$ cat config.mk
export PLATFORM = ihp-sg13g2
export DESIGN_NAME = uc_secuenciador_flat
export DESIGN_NICKNAME = d
export VERILOG_FILES = /design/src/rtl/uc_secuenciador_pkg.sv /design/src/rtl/uc_secuenciador_if.sv /design/src/rtl/uc_secuenciador_decode.sv /design/src/rtl/uc_secuenciador.sv /design/src/flat_wrapper.sv
export SDC_FILE = /design/constraint.sdc
export NUM_CORES = 1
export LEC_CHECK = 0
export ABC_AREA = 1
export BUFFER_PORTS_ARGS = -buffer_cell sg13g2_buf_2
export CAP_MARGIN = 20
export CORE_UTILIZATION = 25
export DETAILED_ROUTE_END_ITERATION = 10
export GPL_ROUTABILITY_DRIVEN = 0
export GPL_TIMING_DRIVEN = 0
export PLACE_DENSITY = 0.47
export SLEW_MARGIN = 20
export SYNTH_ARGS = -nofsm -noshare
export SYNTH_HDL_FRONTEND = slang
export SYNTH_SLANG_ARGS = --single-unit
$ cat constraint.sdc
create_clock -name clk -period 3.63 [get_ports clk]
set_clock_uncertainty 0.05 [all_clocks]
set_input_delay 0.363 -clock clk [delete_from_list [all_inputs] [get_ports clk]]
set_output_delay 0.363 -clock clk [all_outputs]
set_load 0.005 [all_outputs]
$ cat src/rtl/uc_secuenciador_pkg.sv
// Shared types for the multicycle control sequencer:
// state encoding, opcode classes and control-word layout.
package uc_pkg;

   typedef enum logic [2:0] {
      S_IDLE,
      S_FETCH,
      S_DECODE,
      S_EXEC,
      S_HALT
   } state_t;

   localparam logic [3:0] OPC_LOAD = 4'b1000;
   localparam logic [3:0] OPC_JMP  = 4'b1001;
   localparam logic [3:0] OPC_JZ   = 4'b1010;
   localparam logic [3:0] OPC_JNZ  = 4'b1011;
   localparam logic [3:0] OPC_HALT = 4'b1111;

   // Datapath-facing part of the control word, driven only in EXEC.
   typedef struct packed {
      logic       pc_we;
      logic       s_inc;
      logic       s_inm;
      logic       we3;
      logic [2:0] op;
   } exe_t;

   typedef struct packed {
      exe_t exe;
      logic illegal;
      logic halt;
   } ctrl_t;

   localparam exe_t EXE_NONE = '0;

   function automatic logic is_alu(input logic [3:0] cls);
      return !cls[3];
   endfunction

endpackage

$ cat src/rtl/uc_secuenciador_if.sv
// Program-memory fetch handshake between the sequencer
// and the instruction memory / instruction register.
interface uc_secuenciador_if;
   logic       mem_req;
   logic       mem_rdy;
   logic [5:0] opcode;

   modport master (
      output mem_req,
      input  mem_rdy,
      input  opcode
   );

   modport slave (
      input  mem_req,
      output mem_rdy,
      output opcode
   );
endinterface

$ cat src/rtl/uc_secuenciador_decode.sv
// Combinational opcode classifier: opcode + sampled z
// to the control word latched by the sequencer.
module uc_decode
   import uc_pkg::*;
(
   input  logic [5:0] opcode,
   input  logic       z,
   output ctrl_t      ctrl
);

   logic [3:0] cls;
   logic       unused_hi;

   assign cls       = opcode[3:0];
   assign unused_hi = ^opcode[5:4];

   always_comb begin
      ctrl = '0;
      unique case (1'b1)
         is_alu(cls): begin
            ctrl.exe.pc_we = 1'b1;
            ctrl.exe.s_inc = 1'b1;
            ctrl.exe.we3   = 1'b1;
            ctrl.exe.op    = cls[2:0];
         end
         cls == OPC_LOAD: begin
            ctrl.exe.pc_we = 1'b1;
            ctrl.exe.s_inc = 1'b1;
            ctrl.exe.s_inm = 1'b1;
            ctrl.exe.we3   = 1'b1;
         end
         cls == OPC_JMP: begin
            ctrl.exe.pc_we = 1'b1;
         end
         cls == OPC_JZ: begin
            ctrl.exe.pc_we = 1'b1;
            ctrl.exe.s_inc = ~z;
         end
         cls == OPC_JNZ: begin
            ctrl.exe.pc_we = 1'b1;
            ctrl.exe.s_inc = z;
         end
         cls == OPC_HALT: begin
            ctrl.halt = 1'b1;
         end
         // 1100..1110: step over as a NOP and flag it
         default: begin
            ctrl.exe.pc_we = 1'b1;
            ctrl.exe.s_inc = 1'b1;
            ctrl.illegal   = 1'b1;
         end
      endcase
   end

endmodule

$ cat src/rtl/uc_secuenciador.sv
// FETCH/DECODE/EXEC control sequencer for the accumulator
// datapath, with fetch watchdog and retired-instruction counter.
module uc_secuenciador
   import uc_pkg::*;
#(
   parameter int TIMEOUT = 16,
   parameter int CNT_W   = 16
) (
   input  logic             clk,
   input  logic             reset,
   input  logic             start,
   uc_secuenciador_if.master mem,
   input  logic             z,
   output logic             ir_we,
   output logic             pc_we,
   output logic             s_inc,
   output logic             s_inm,
   output logic             we3,
   output logic [2:0]       op,
   output logic             fin,
   output logic             err,
   output logic             busy,
   output logic [CNT_W-1:0] instr_cnt
);

   localparam int WD_W = $clog2(TIMEOUT);
   localparam logic [WD_W-1:0] WD_MAX = WD_W'(TIMEOUT - 1);

   state_t           state_q;
   logic [WD_W-1:0]  wd_q;
   logic [CNT_W-1:0] cnt_q;
   exe_t             ctrl_q;
   logic             mem_req_q;
   logic             fin_q;
   logic             err_q;
   logic             busy_q;
   ctrl_t            dec;

   uc_decode u_dec (
      .opcode (mem.opcode),
      .z      (z),
      .ctrl   (dec)
   );

   always_ff @(posedge clk or negedge reset) begin
      if (!reset) begin
         state_q   <= S_IDLE;
         wd_q      <= '0;
         cnt_q     <= '0;
         ctrl_q    <= EXE_NONE;
         mem_req_q <= 1'b0;
         fin_q     <= 1'b0;
         err_q     <= 1'b0;
         busy_q    <= 1'b0;
      end else begin
         unique case (state_q)
            S_IDLE: begin
               if (start) begin
                  state_q   <= S_FETCH;
                  mem_req_q <= 1'b1;
                  busy_q    <= 1'b1;
               end
            end
            S_FETCH: begin
               // a late mem_rdy at the watchdog limit still wins
               if (mem.mem_rdy) begin
                  state_q   <= S_DECODE;
                  mem_req_q <= 1'b0;
                  wd_q      <= '0;
               end else if (wd_q == WD_MAX) begin
                  state_q   <= S_HALT;
                  mem_req_q <= 1'b0;
                  busy_q    <= 1'b0;
                  fin_q     <= 1'b1;
                  err_q     <= 1'b1;
                  wd_q      <= '0;
               end else begin
                  wd_q <= wd_q + WD_W'(1);
               end
            end
            S_DECODE: begin
               if (dec.halt) begin
                  state_q <= S_HALT;
                  busy_q  <= 1'b0;
                  fin_q   <= 1'b1;
               end else begin
                  state_q <= S_EXEC;
                  ctrl_q  <= dec.exe;
                  if (dec.illegal)
                     err_q <= 1'b1;
               end
            end
            S_EXEC: begin
               state_q   <= S_FETCH;
               ctrl_q    <= EXE_NONE;
               mem_req_q <= 1'b1;
               if (cnt_q != '1)
                  cnt_q <= cnt_q + CNT_W'(1);
            end
            S_HALT: begin
            end
            default: begin
               state_q <= S_IDLE;
            end
         endcase
      end
   end

   assign mem.mem_req = mem_req_q;
   assign ir_we       = mem_req_q & mem.mem_rdy;
   assign pc_we       = ctrl_q.pc_we;
   assign s_inc       = ctrl_q.s_inc;
   assign s_inm       = ctrl_q.s_inm;
   assign we3         = ctrl_q.we3;
   assign op          = ctrl_q.op;
   assign fin         = fin_q;
   assign err         = err_q;
   assign busy        = busy_q;
   assign instr_cnt   = cnt_q;

endmodule

$ cat src/flat_wrapper.sv
// flat-port wrapper written by rule: the top's interface ports become plain ports
module uc_secuenciador_flat import uc_pkg::*;
#(
   parameter int TIMEOUT = 16,
   parameter int CNT_W   = 16
)
  (clk, reset, start, z, ir_we, pc_we, s_inc, s_inm, we3, op, fin, err, busy, instr_cnt, mem_mem_req, mem_mem_rdy, mem_opcode);
  uc_secuenciador_if mem_i ();
  input  logic clk;
  input  logic reset;
  input  logic start;
  input  logic z;
  output logic ir_we;
  output logic pc_we;
  output logic s_inc;
  output logic s_inm;
  output logic we3;
  output logic [2:0] op;
  output logic fin;
  output logic err;
  output logic busy;
  output logic [CNT_W-1:0] instr_cnt;
  output wire logic [$bits(mem_i.mem_req)-1:0] mem_mem_req;
  input wire logic [$bits(mem_i.mem_rdy)-1:0] mem_mem_rdy;
  input wire logic [$bits(mem_i.opcode)-1:0] mem_opcode;
  assign mem_mem_req = mem_i.mem_req;
  assign mem_i.mem_rdy = mem_mem_rdy;
  assign mem_i.opcode = mem_opcode;
  uc_secuenciador #(.TIMEOUT(TIMEOUT), .CNT_W(CNT_W)) u_core (.clk(clk), .reset(reset), .start(start), .mem(mem_i), .z(z), .ir_we(ir_we), .pc_we(pc_we), .s_inc(s_inc), .s_inm(s_inm), .we3(we3), .op(op), .fin(fin), .err(err), .busy(busy), .instr_cnt(instr_cnt));
endmodule
* Word-level counts from Yosys, hierarchy flattened
Index checks and enable logic that the tools add are counted.
** Storage, ports and cells
- Word-level logic and storage cells :: 80
- Output and inout port bits :: 28
- Bits of input ports :: 11
- Register bits :: 34
** Operators by class
- Muxes and demuxes :: 29
- Bitwise gates (word level) :: 3
- $add $sub $neg :: 2
- Equality and inequality tests :: 18
- Reductions and logical operators :: 16
** Operators with widths (number)
- equality test 4 bit, second input constant :: 6
- adder 16 x 1 -> 16 bit, second input constant :: 1
- != test 16 bit, second input constant :: 1
- two-way mux 3 bit :: 5
- case mux 3 bit (5 select lines) :: 1
- two-way mux 1 bit :: 14
- case mux 7 bit (2 select lines) :: 1
- AND reduction 5 bit :: 2
- case mux 1 bit (3 select lines) :: 3
- two-way mux 4 bit :: 2
- != test 2 bit, second input constant :: 4
- two-way mux 7 bit :: 1
- equality test 3 x 2 -> 1 bit, second input constant :: 2
- AND reduction 3 bit :: 2
- nonzero test 3 bit :: 2
- OR reduction 6 bit :: 1
- adder 4 x 1 -> 4 bit, second input constant :: 1
- != test 2 x 1 -> 1 bit, second input constant :: 2
- case mux 1 bit (2 select lines) :: 2
- AND reduction 2 bit :: 2
- AND reduction 4 bit :: 1
- nonzero test 2 bit :: 2
- OR reduction 2 bit :: 2
- equality test 3 x 1 -> 1 bit, second input constant :: 1
- other kinds (6) :: 7

* Depth between registers and ports, before layout
Gate-level depths: netlist of the first run.
- Depth in word-level cells :: 5
- Mapped depth :: 11
- Gate-level depth less buffers :: 10

* By module
Synthesis of the first run repeated with hierarchy kept, for this count alone.
** Second synthesis, totals
- Cells, all modules :: 203
- Area, all modules :: 3075.3 µm²
** Modules (own cells, without submodules)
- uc_secuenciador :: seq. area each 1665.6 µm², area each 2868.5 µm², times used 1, cells each 178
- uc_decode :: seq. area each 0.0 µm², area each 206.8 µm², times used 1, cells each 25

* Worst setup path before layout of the first run
Ideal clock, no wire load.
- Path type :: flip-flop to flip-flop
- Start point :: register u_core.cnt_q[0], in the netlist u_core.instr_cnt[0]
- End point :: register u_core.cnt_q[9], in the netlist u_core.instr_cnt[9]
- Path slack :: 1.935 ns
- Stages on the path, launching flop included :: 11
- Data arrival time :: 1.525 ns
- Clock period less this slack :: 1.695 ns
- Setup time :: 0.120 ns
- Data required time :: 3.460 ns
- Buffers on the path :: 1
- Cells stage by stage :: dfrbpq_1 nand2_2 nor3_2 nand4_1 nor3_2 nand4_1 nor3_2 nand3_1 buf_4 nand3_1 nand2_1
** Between the ends
- Cells in the longest elaborated chain, start to end :: 2
- Elaborated cells on any way between the ends :: 3
- Classes of those cells :: add/sub (1); eq/ne (1); reduce/logical (1)
** RTL lines
- start: declaration :: RTL line uc_secuenciador.sv:31 : logic [CNT_W-1:0] cnt_q;
- start signal: assignment :: RTL line uc_secuenciador.sv:98 : cnt_q <= cnt_q + CNT_W'(1);
- branches (longest 2 deep; another with adder 16 x 1 -> 16 bit)
Parallel ways; which one is timed is not known.
A chain may end at the register's enable or synchronous reset.

* Final worst setup path of the first run
- Start point :: register u_core.cnt_q[1], in the netlist u_core.instr_cnt[1]
- End point :: register u_core.cnt_q[3], in the netlist u_core.instr_cnt[3]
The elaborated chain is that of the path after synthesis.

==> results of run 1 <==
-- cells by family after synthesis --
group / Yosys count / share of synthesized area, %
buffers and inverters: 35 / 7.187
AO/OA/AOI/OAI: 28 / 8.204
XOR/XNOR: 8 / 3.622
flip-flops: 34 / 51.95
AND/OR/NAND/NOR: 108 / 29.03
-- flip-flops by register name (all words and copies together) (netlist names) --
signal,flops
u_core.op,3
u_core.mem.mem_req,1
u_core.s_inc,1
u_core.instr_cnt,16
u_core.busy,1
u_core.s_inm,1
u_core.fin,1
u_core.state_q,3
u_core.wd_q,4
u_core.we3,1
u_core.err,1
u_core.pc_we,1
-- stage by stage --
step                util (%)  hold WS (ns)  instance area (um^2)  total power [uW]
CTS                    30.48        0.2383                  3769             704.9
finish                 30.48        0.2351                  3769             697.4
detailed placement     29.16        0.2258                  3605             510.0
global route           30.48        0.2442                  3769             725.4
floorplan                  -        0.2168                  3206             499.2
global placement       28.57        0.2246                  3533             508.7
-- cell usage after synthesis (all sizes together) --
cell type  instances
nand4              3
nand3             36
inv               30
nor2              15
nand2             37
nand3b             1
nand2b             3
dfrbpq            34
nor3               7
nor2b              6
a22oi              2
o21ai             17
buf                5
a21oi              8
xnor2              5
a221oi             1
xor2               3
-- per-layer routing --
layer	global-route usage, %	up-vias
Metal3	6.953	14
Metal1	-	844
Metal2	10.58	678
Metal4	0	0
Metal5	0	-
-- worst max-delay path: stages (launching register included) --
cell and delay (ns):
dfrbpq_1 0.24, nand2_2 0.11, nor3_2 0.17, nand4_1 0.25, nor3_2 0.21, nand4_1 0.25
nor2_1 0.13, nand3_1 0.14, nand2_2 0.11, buf_8 0.10, buf_1 0.17, nand3_1 0.11
nand2_1 0.05
-- how the worst max path moves through the flow --
stage                              from                  end  slack [ns]  cells after the start
floorplan           u_core.instr_cnt[0]  u_core.instr_cnt[9]        1.94                     10
global placement    u_core.instr_cnt[1]  u_core.instr_cnt[3]        1.61                     10
detailed placement  u_core.instr_cnt[1]  u_core.instr_cnt[3]        1.41                     12
CTS                 u_core.instr_cnt[1]  u_core.instr_cnt[3]        1.40                     12
global route        u_core.instr_cnt[0]  u_core.instr_cnt[2]        1.14                     12
finish              u_core.instr_cnt[1]  u_core.instr_cnt[3]        1.43                     12
-- power groups by stage --
stage          Combinational [uW]  Sequential, uW  Clock (uW)
2_1_floorplan                2.24             497           0
3_3_place_gp                 12.0             497           0
3_5_place_dp                 13.4             497           0
4_1_cts                      13.5             490         201
5_1_grt                      15.2             490         220
6_report                     13.0             491         194
-- area by class of cell --
| cell class | instances | area share, % |
|---|---|---|
| inverters | 30 | 4.333 |
| plain buffers | 5 | 1.781 |
| multi-input cells | 144 | 34.76 |
| repair buffers | 46 | 10.59 |
| clock inverters | 6 | 0.8666 |
| clock buffers | 9 | 3.467 |
| flip-flops and latches | 34 | 44.20 |
==> out/qor.csv, run 1 <==
metric;value;unit
status;complete, no violations;
synth_cells;213;
wl_per_cell;23.52;um
wl_metal4;31;um
avgSynthCellArea;15.05;um^2
finalHoldViolCount;0;
rows;29;
drcViolationCount;0;
placed_cells;259;
synth_top_area_share;51.95;%
drt-metal2-wl;3563;um
finalSetupViolCount;0;
drive_above_1_share;19.71;%
antenna_found_initial;0;
tns;0;ns
internal_power;590.4;uW
path_clk_slew;0.04;ns
cts_resized;0;
clock_latency;0.23;ns
routed-wl-metal3;2850;um
dr.first_iter.drc_count;138;
reg2regPathDepth;12;
cts_sinks;34;
min_from;u_core.fin;
dp_slack;1.413;ns
cts_buffer_depth;2;
crit_arrival;2.27;ns
yosys_warnings;1;
slew_violations;0;
drv_fanout;0;
combPwrFrac;1.9;%
r2r-start;u_core.instr_cnt[1];
hp-class;register to register;
grt_pass1_vias;1570;
timing.fmax;0.4538;GHz
die_y;148.2;um
chipWidth;148.2;um
via_count;1536;
power.density;185.1;nW/um^2
period_share;60.71;%
worst_pin_slew;0.4494;ns
fillers;864;
rsz0062_at_grt;no;
io_pins;39;
place_hpwl;4916;um
synth_area_leader_cell;dfrbpq_1;
ys_top_cells_by_area;dfrbpq_1 52%, nand3_1 10%, nand2_1 7.9%;
hold_buffers;0;
period_needed;2.204;ns
diodes;0;
finalWirelength;6445;um
ir_worst_vdd;1.579;mV
track_usage;4.283;%
switchingPower;106.4;uW
hold-path-endpoint;u_core.fin;
syn_area;3206;um^2
avgViaCountPerCell;5.606;
nets;281;
firstDrtPassIters;4;
overflow;0;
postRouteAntennaNets;0;
cts_made_buffers;9;
cp-end-kind;register;
cts_htree_levels;3;
die-area;21980;um^2
fin_cells;274;
ys_ff_latch;34;
critPathMaxFanout;8;
fin_ws;1.426;ns
p_leak;0.5455;uW
pwr-share-seq;70.4;%
multi_input_area;1310;um^2
syn-num-nets;224;
post-cts-setup-buffers;0;
swShare;15.26;%
grt_max_degree;9;
r2r-end;u_core.instr_cnt[3];
top_layer;Metal4;
initial_core_util;25.93;%
root_buffer;buf_4;
startpoint_type;register;
reg2reg_setup_slack;1.43;ns
layout_common_cells;36 x inv_1, 36 x nand3_1, 36 x buf_2;
pwr-share-clk;27.8;%
area_delta_synth_final;17.54;%
tap_cells;0;
core_area;12370;um^2
cp.required;3.69;ns
io_buffers;36;
grt_first_pass_wirelength;10120;um
synth_cell_types;21;
synth-seq-area-share;51.95;%
cts_tree;done;
relSlewSlack;82.08;%
maxCapViolCount;0;
criticalPathCategory;register to register;
ff_latch_area;1666;um^2
hold_depth;1;
No activity file was read; power rests on OpenSTA's default activity.
==> run 2: changes to the inputs <==
==> constraint.sdc (replaced) <==
create_clock -name clk -period 2.1 [get_ports clk]
set_clock_uncertainty 0.05 [all_clocks]
set_input_delay 0.21 -clock clk [delete_from_list [all_inputs] [get_ports clk]]
set_output_delay 0.21 -clock clk [all_outputs]
set_load 0.005 [all_outputs]
==> run 2 against run 1 <==
  * Setup slack lost 1.3 ns
  * Fmax up 13%
  * Routed wire length grew 0.88%
  * Clock-buffer cell count is the same
  * Global-route usage about the same
  * Worst hold slack worse by 0.13 ns
  * Sequential cell count stayed put
  * Non-clock buffer count rose by 11
  * First-iteration DRC count unchanged
  * Critical path type unchanged
  * Largest cell class unchanged
==> out/qor.csv, run 2 (same netlist as run 1, synthesis figures left out) <==
metric;value;unit;change
status;complete, no violations;;unchanged
hp-class;input pin to register;;was register to register
place_hpwl;4916;um;unchanged
min_from;start;;was u_core.fin
die-area;21980;um^2;unchanged
root_buffer;buf_4;;unchanged
hold_depth;3;;was 1
hold-path-endpoint;u_core.busy;;was u_core.fin
antenna_found_initial;0;;unchanged
initial_core_util;25.93;%;unchanged
crit_arrival;2.02;ns;was 2.27 ns
tap_cells;0;;unchanged
placed_cells;259;;unchanged
cts_buffer_depth;2;;unchanged
stdcell_area;3852;um^2;was 3769 um^2
tns;0;ns;unchanged
criticalPathCategory;register to register;;unchanged
critPathMaxFanout;8;;unchanged
via_count;1562;;was 1,536
layout_commonest_cell;buf_2;;
area_delta_synth_final;20.15;%;was 17.54%
track_usage;4.301;%;was 4.283%
dr.first_iter.drc_count;138;;unchanged
postRouteAntennaNets;0;;unchanged
cts_tree;done;;unchanged
reg2regPathDepth;12;;unchanged
clock_latency;0.23;ns;about the same
chipWidth;148.2;um;unchanged
layout_common_cells;38 x buf_2, 36 x inv_1, 36 x nand3_1;;was 36 x inv_1, 36 x nand3_1, 36 x buf_2
fillers;859;;was 864
core_area;12370;um^2;unchanged
period_share;93.22;%;was 60.71%
io_pins;39;;unchanged
reg2reg_setup_slack;0.14;ns;was 1.43 ns
firstDrtPassIters;4;;unchanged
r2r-end;u_core.instr_cnt[9];;was u_core.instr_cnt[3]
finalSetupViolCount;0;;unchanged
path_clk_slew;0.04;ns;about the same
grt_first_pass_wirelength;10170;um;was 10,120 um
overflow;0;;unchanged
nets;292;;was 281
avgViaCountPerCell;5.481;;was 5.606
finalWirelength;6502;um;was 6445 um
cts_made_buffers;9;;unchanged
wl_per_cell;22.81;um;was 23.52 um
io_buffers;36;;unchanged
final_util;31.15;%;was 30.48%
cts_sinks;34;;unchanged
worst_pin_slew;0.4488;ns;was 0.4494 ns
period_needed;1.958;ns;was 2.204 ns
rsz0062_at_grt;no;;unchanged
maxCapViolCount;0;;unchanged
power.density;312.9;nW/um^2;was 185.1 nW/um^2
drv_fanout;0;;unchanged
cp.required;2.16;ns;was 3.69 ns
ir_worst_vdd;2.591;mV;was 1.579 mV
grt_pass1_vias;1578;;was 1,570
cp-end-kind;register;;unchanged
drcViolationCount;0;;unchanged
largest_register_ffs;16;;unchanged
diodes;0;;unchanged
relSlewSlack;82.10;%;was 82.08%
rows;29;;unchanged
power.total;1205;uW;was 697.4 uW
grt_max_degree;9;;unchanged
cts_htree_levels;3;;unchanged
die_y;148.2;um;unchanged
r2r-start;u_core.instr_cnt[1];;unchanged
fin_cells;285;;was 274
slew_violations;0;;unchanged
finalHoldViolCount;0;;unchanged
drive_above_1_share;19.65;%;was 19.71%
timing.fmax;0.5108;GHz;was 0.4538 GHz
startpoint_type;register;;unchanged
placed_area;3605;um^2;unchanged
p_leak;0.5409;uW;was 0.5455 uW
run 2: cell types whose count changed in the layout (fill, tap and decap cells not counted), sizes merged:
| cell | before | now |
|---|---|---|
| buf | 60 | 71 |
run 2: per-stage QoR:
step	setup slack, ns	hold WS (ns)
after detailed placement	-0.1168	0.2258
after global routing	0.007749	0.09124
after CTS	0.04604	0.09285
final	0.1425	0.1082
after floorplan	0.4052	0.2168
after global placement	0.08069	0.2246
run 2: per-layer routing:
metal	GRT usage, %	routed length [um]	up-vias	part of all wire, %
Metal5	0	0	-	0
Metal4	0	66	0	1.0
Metal3	6.985	2872	18	44
Metal2	10.62	3562	678	55
Metal1	-	-	866	-
run 2: worst max path at each step:
stage,startpoint,endpoint,slack [ns],depth (start not counted)
final,u_core.instr_cnt[1],u_core.instr_cnt[9],0.14,12
after global routing,u_core.instr_cnt[0],u_core.instr_cnt[5],0.008,12
after CTS,u_core.instr_cnt[1],u_core.instr_cnt[3],0.05,13
after detailed placement,u_core.instr_cnt[1],u_core.instr_cnt[3],-0.12,12
after global placement,u_core.instr_cnt[1],u_core.instr_cnt[3],0.08,10
after floorplan,u_core.instr_cnt[0],u_core.instr_cnt[9],0.41,10
run 2: layout make-up:
type	count	area [um^2]	area share, %
Buffer	5	67.13	1.743
Multi-Input combinational cell	144	1310	34.01
Inverter	30	163.3	4.239
Clock buffer	9	130.6	3.391
Clock inverter	6	32.66	0.8479
Sequential cell	34	1666	43.24
Timing Repair Buffer	57	482.6	12.53
run 2: what timing repair did:
action | CTS | global route
hold buffers | 0 | 0
resized for setup | 0 | 1
pin swaps | 3 | 3
hold endpoints to repair | 0 | 0
setup buffers | 3 | 8
setup endpoints to repair | 8 | 8
run 2: power breakdown:
part | total [uW] | switching [uW] | internal (uW)
sequential | 848 | 0 | 848
combinational | 22.5 | 15.6 | 6.90
clock | 335 | 169 | 165
run 2: worst max-delay path, cell delays in order, from the launching register on:
cell and delay (ns):
dfrbpq_1 0.24, nand2_2 0.11, nor3_2 0.15, nand4_1 0.18, nor3_2 0.15, nand4_1 0.13
buf_2 0.11, nor3_2 0.11, nand3_1 0.22, buf_4 0.14, buf_1 0.14, nand3_1 0.07
nand2_1 0.05
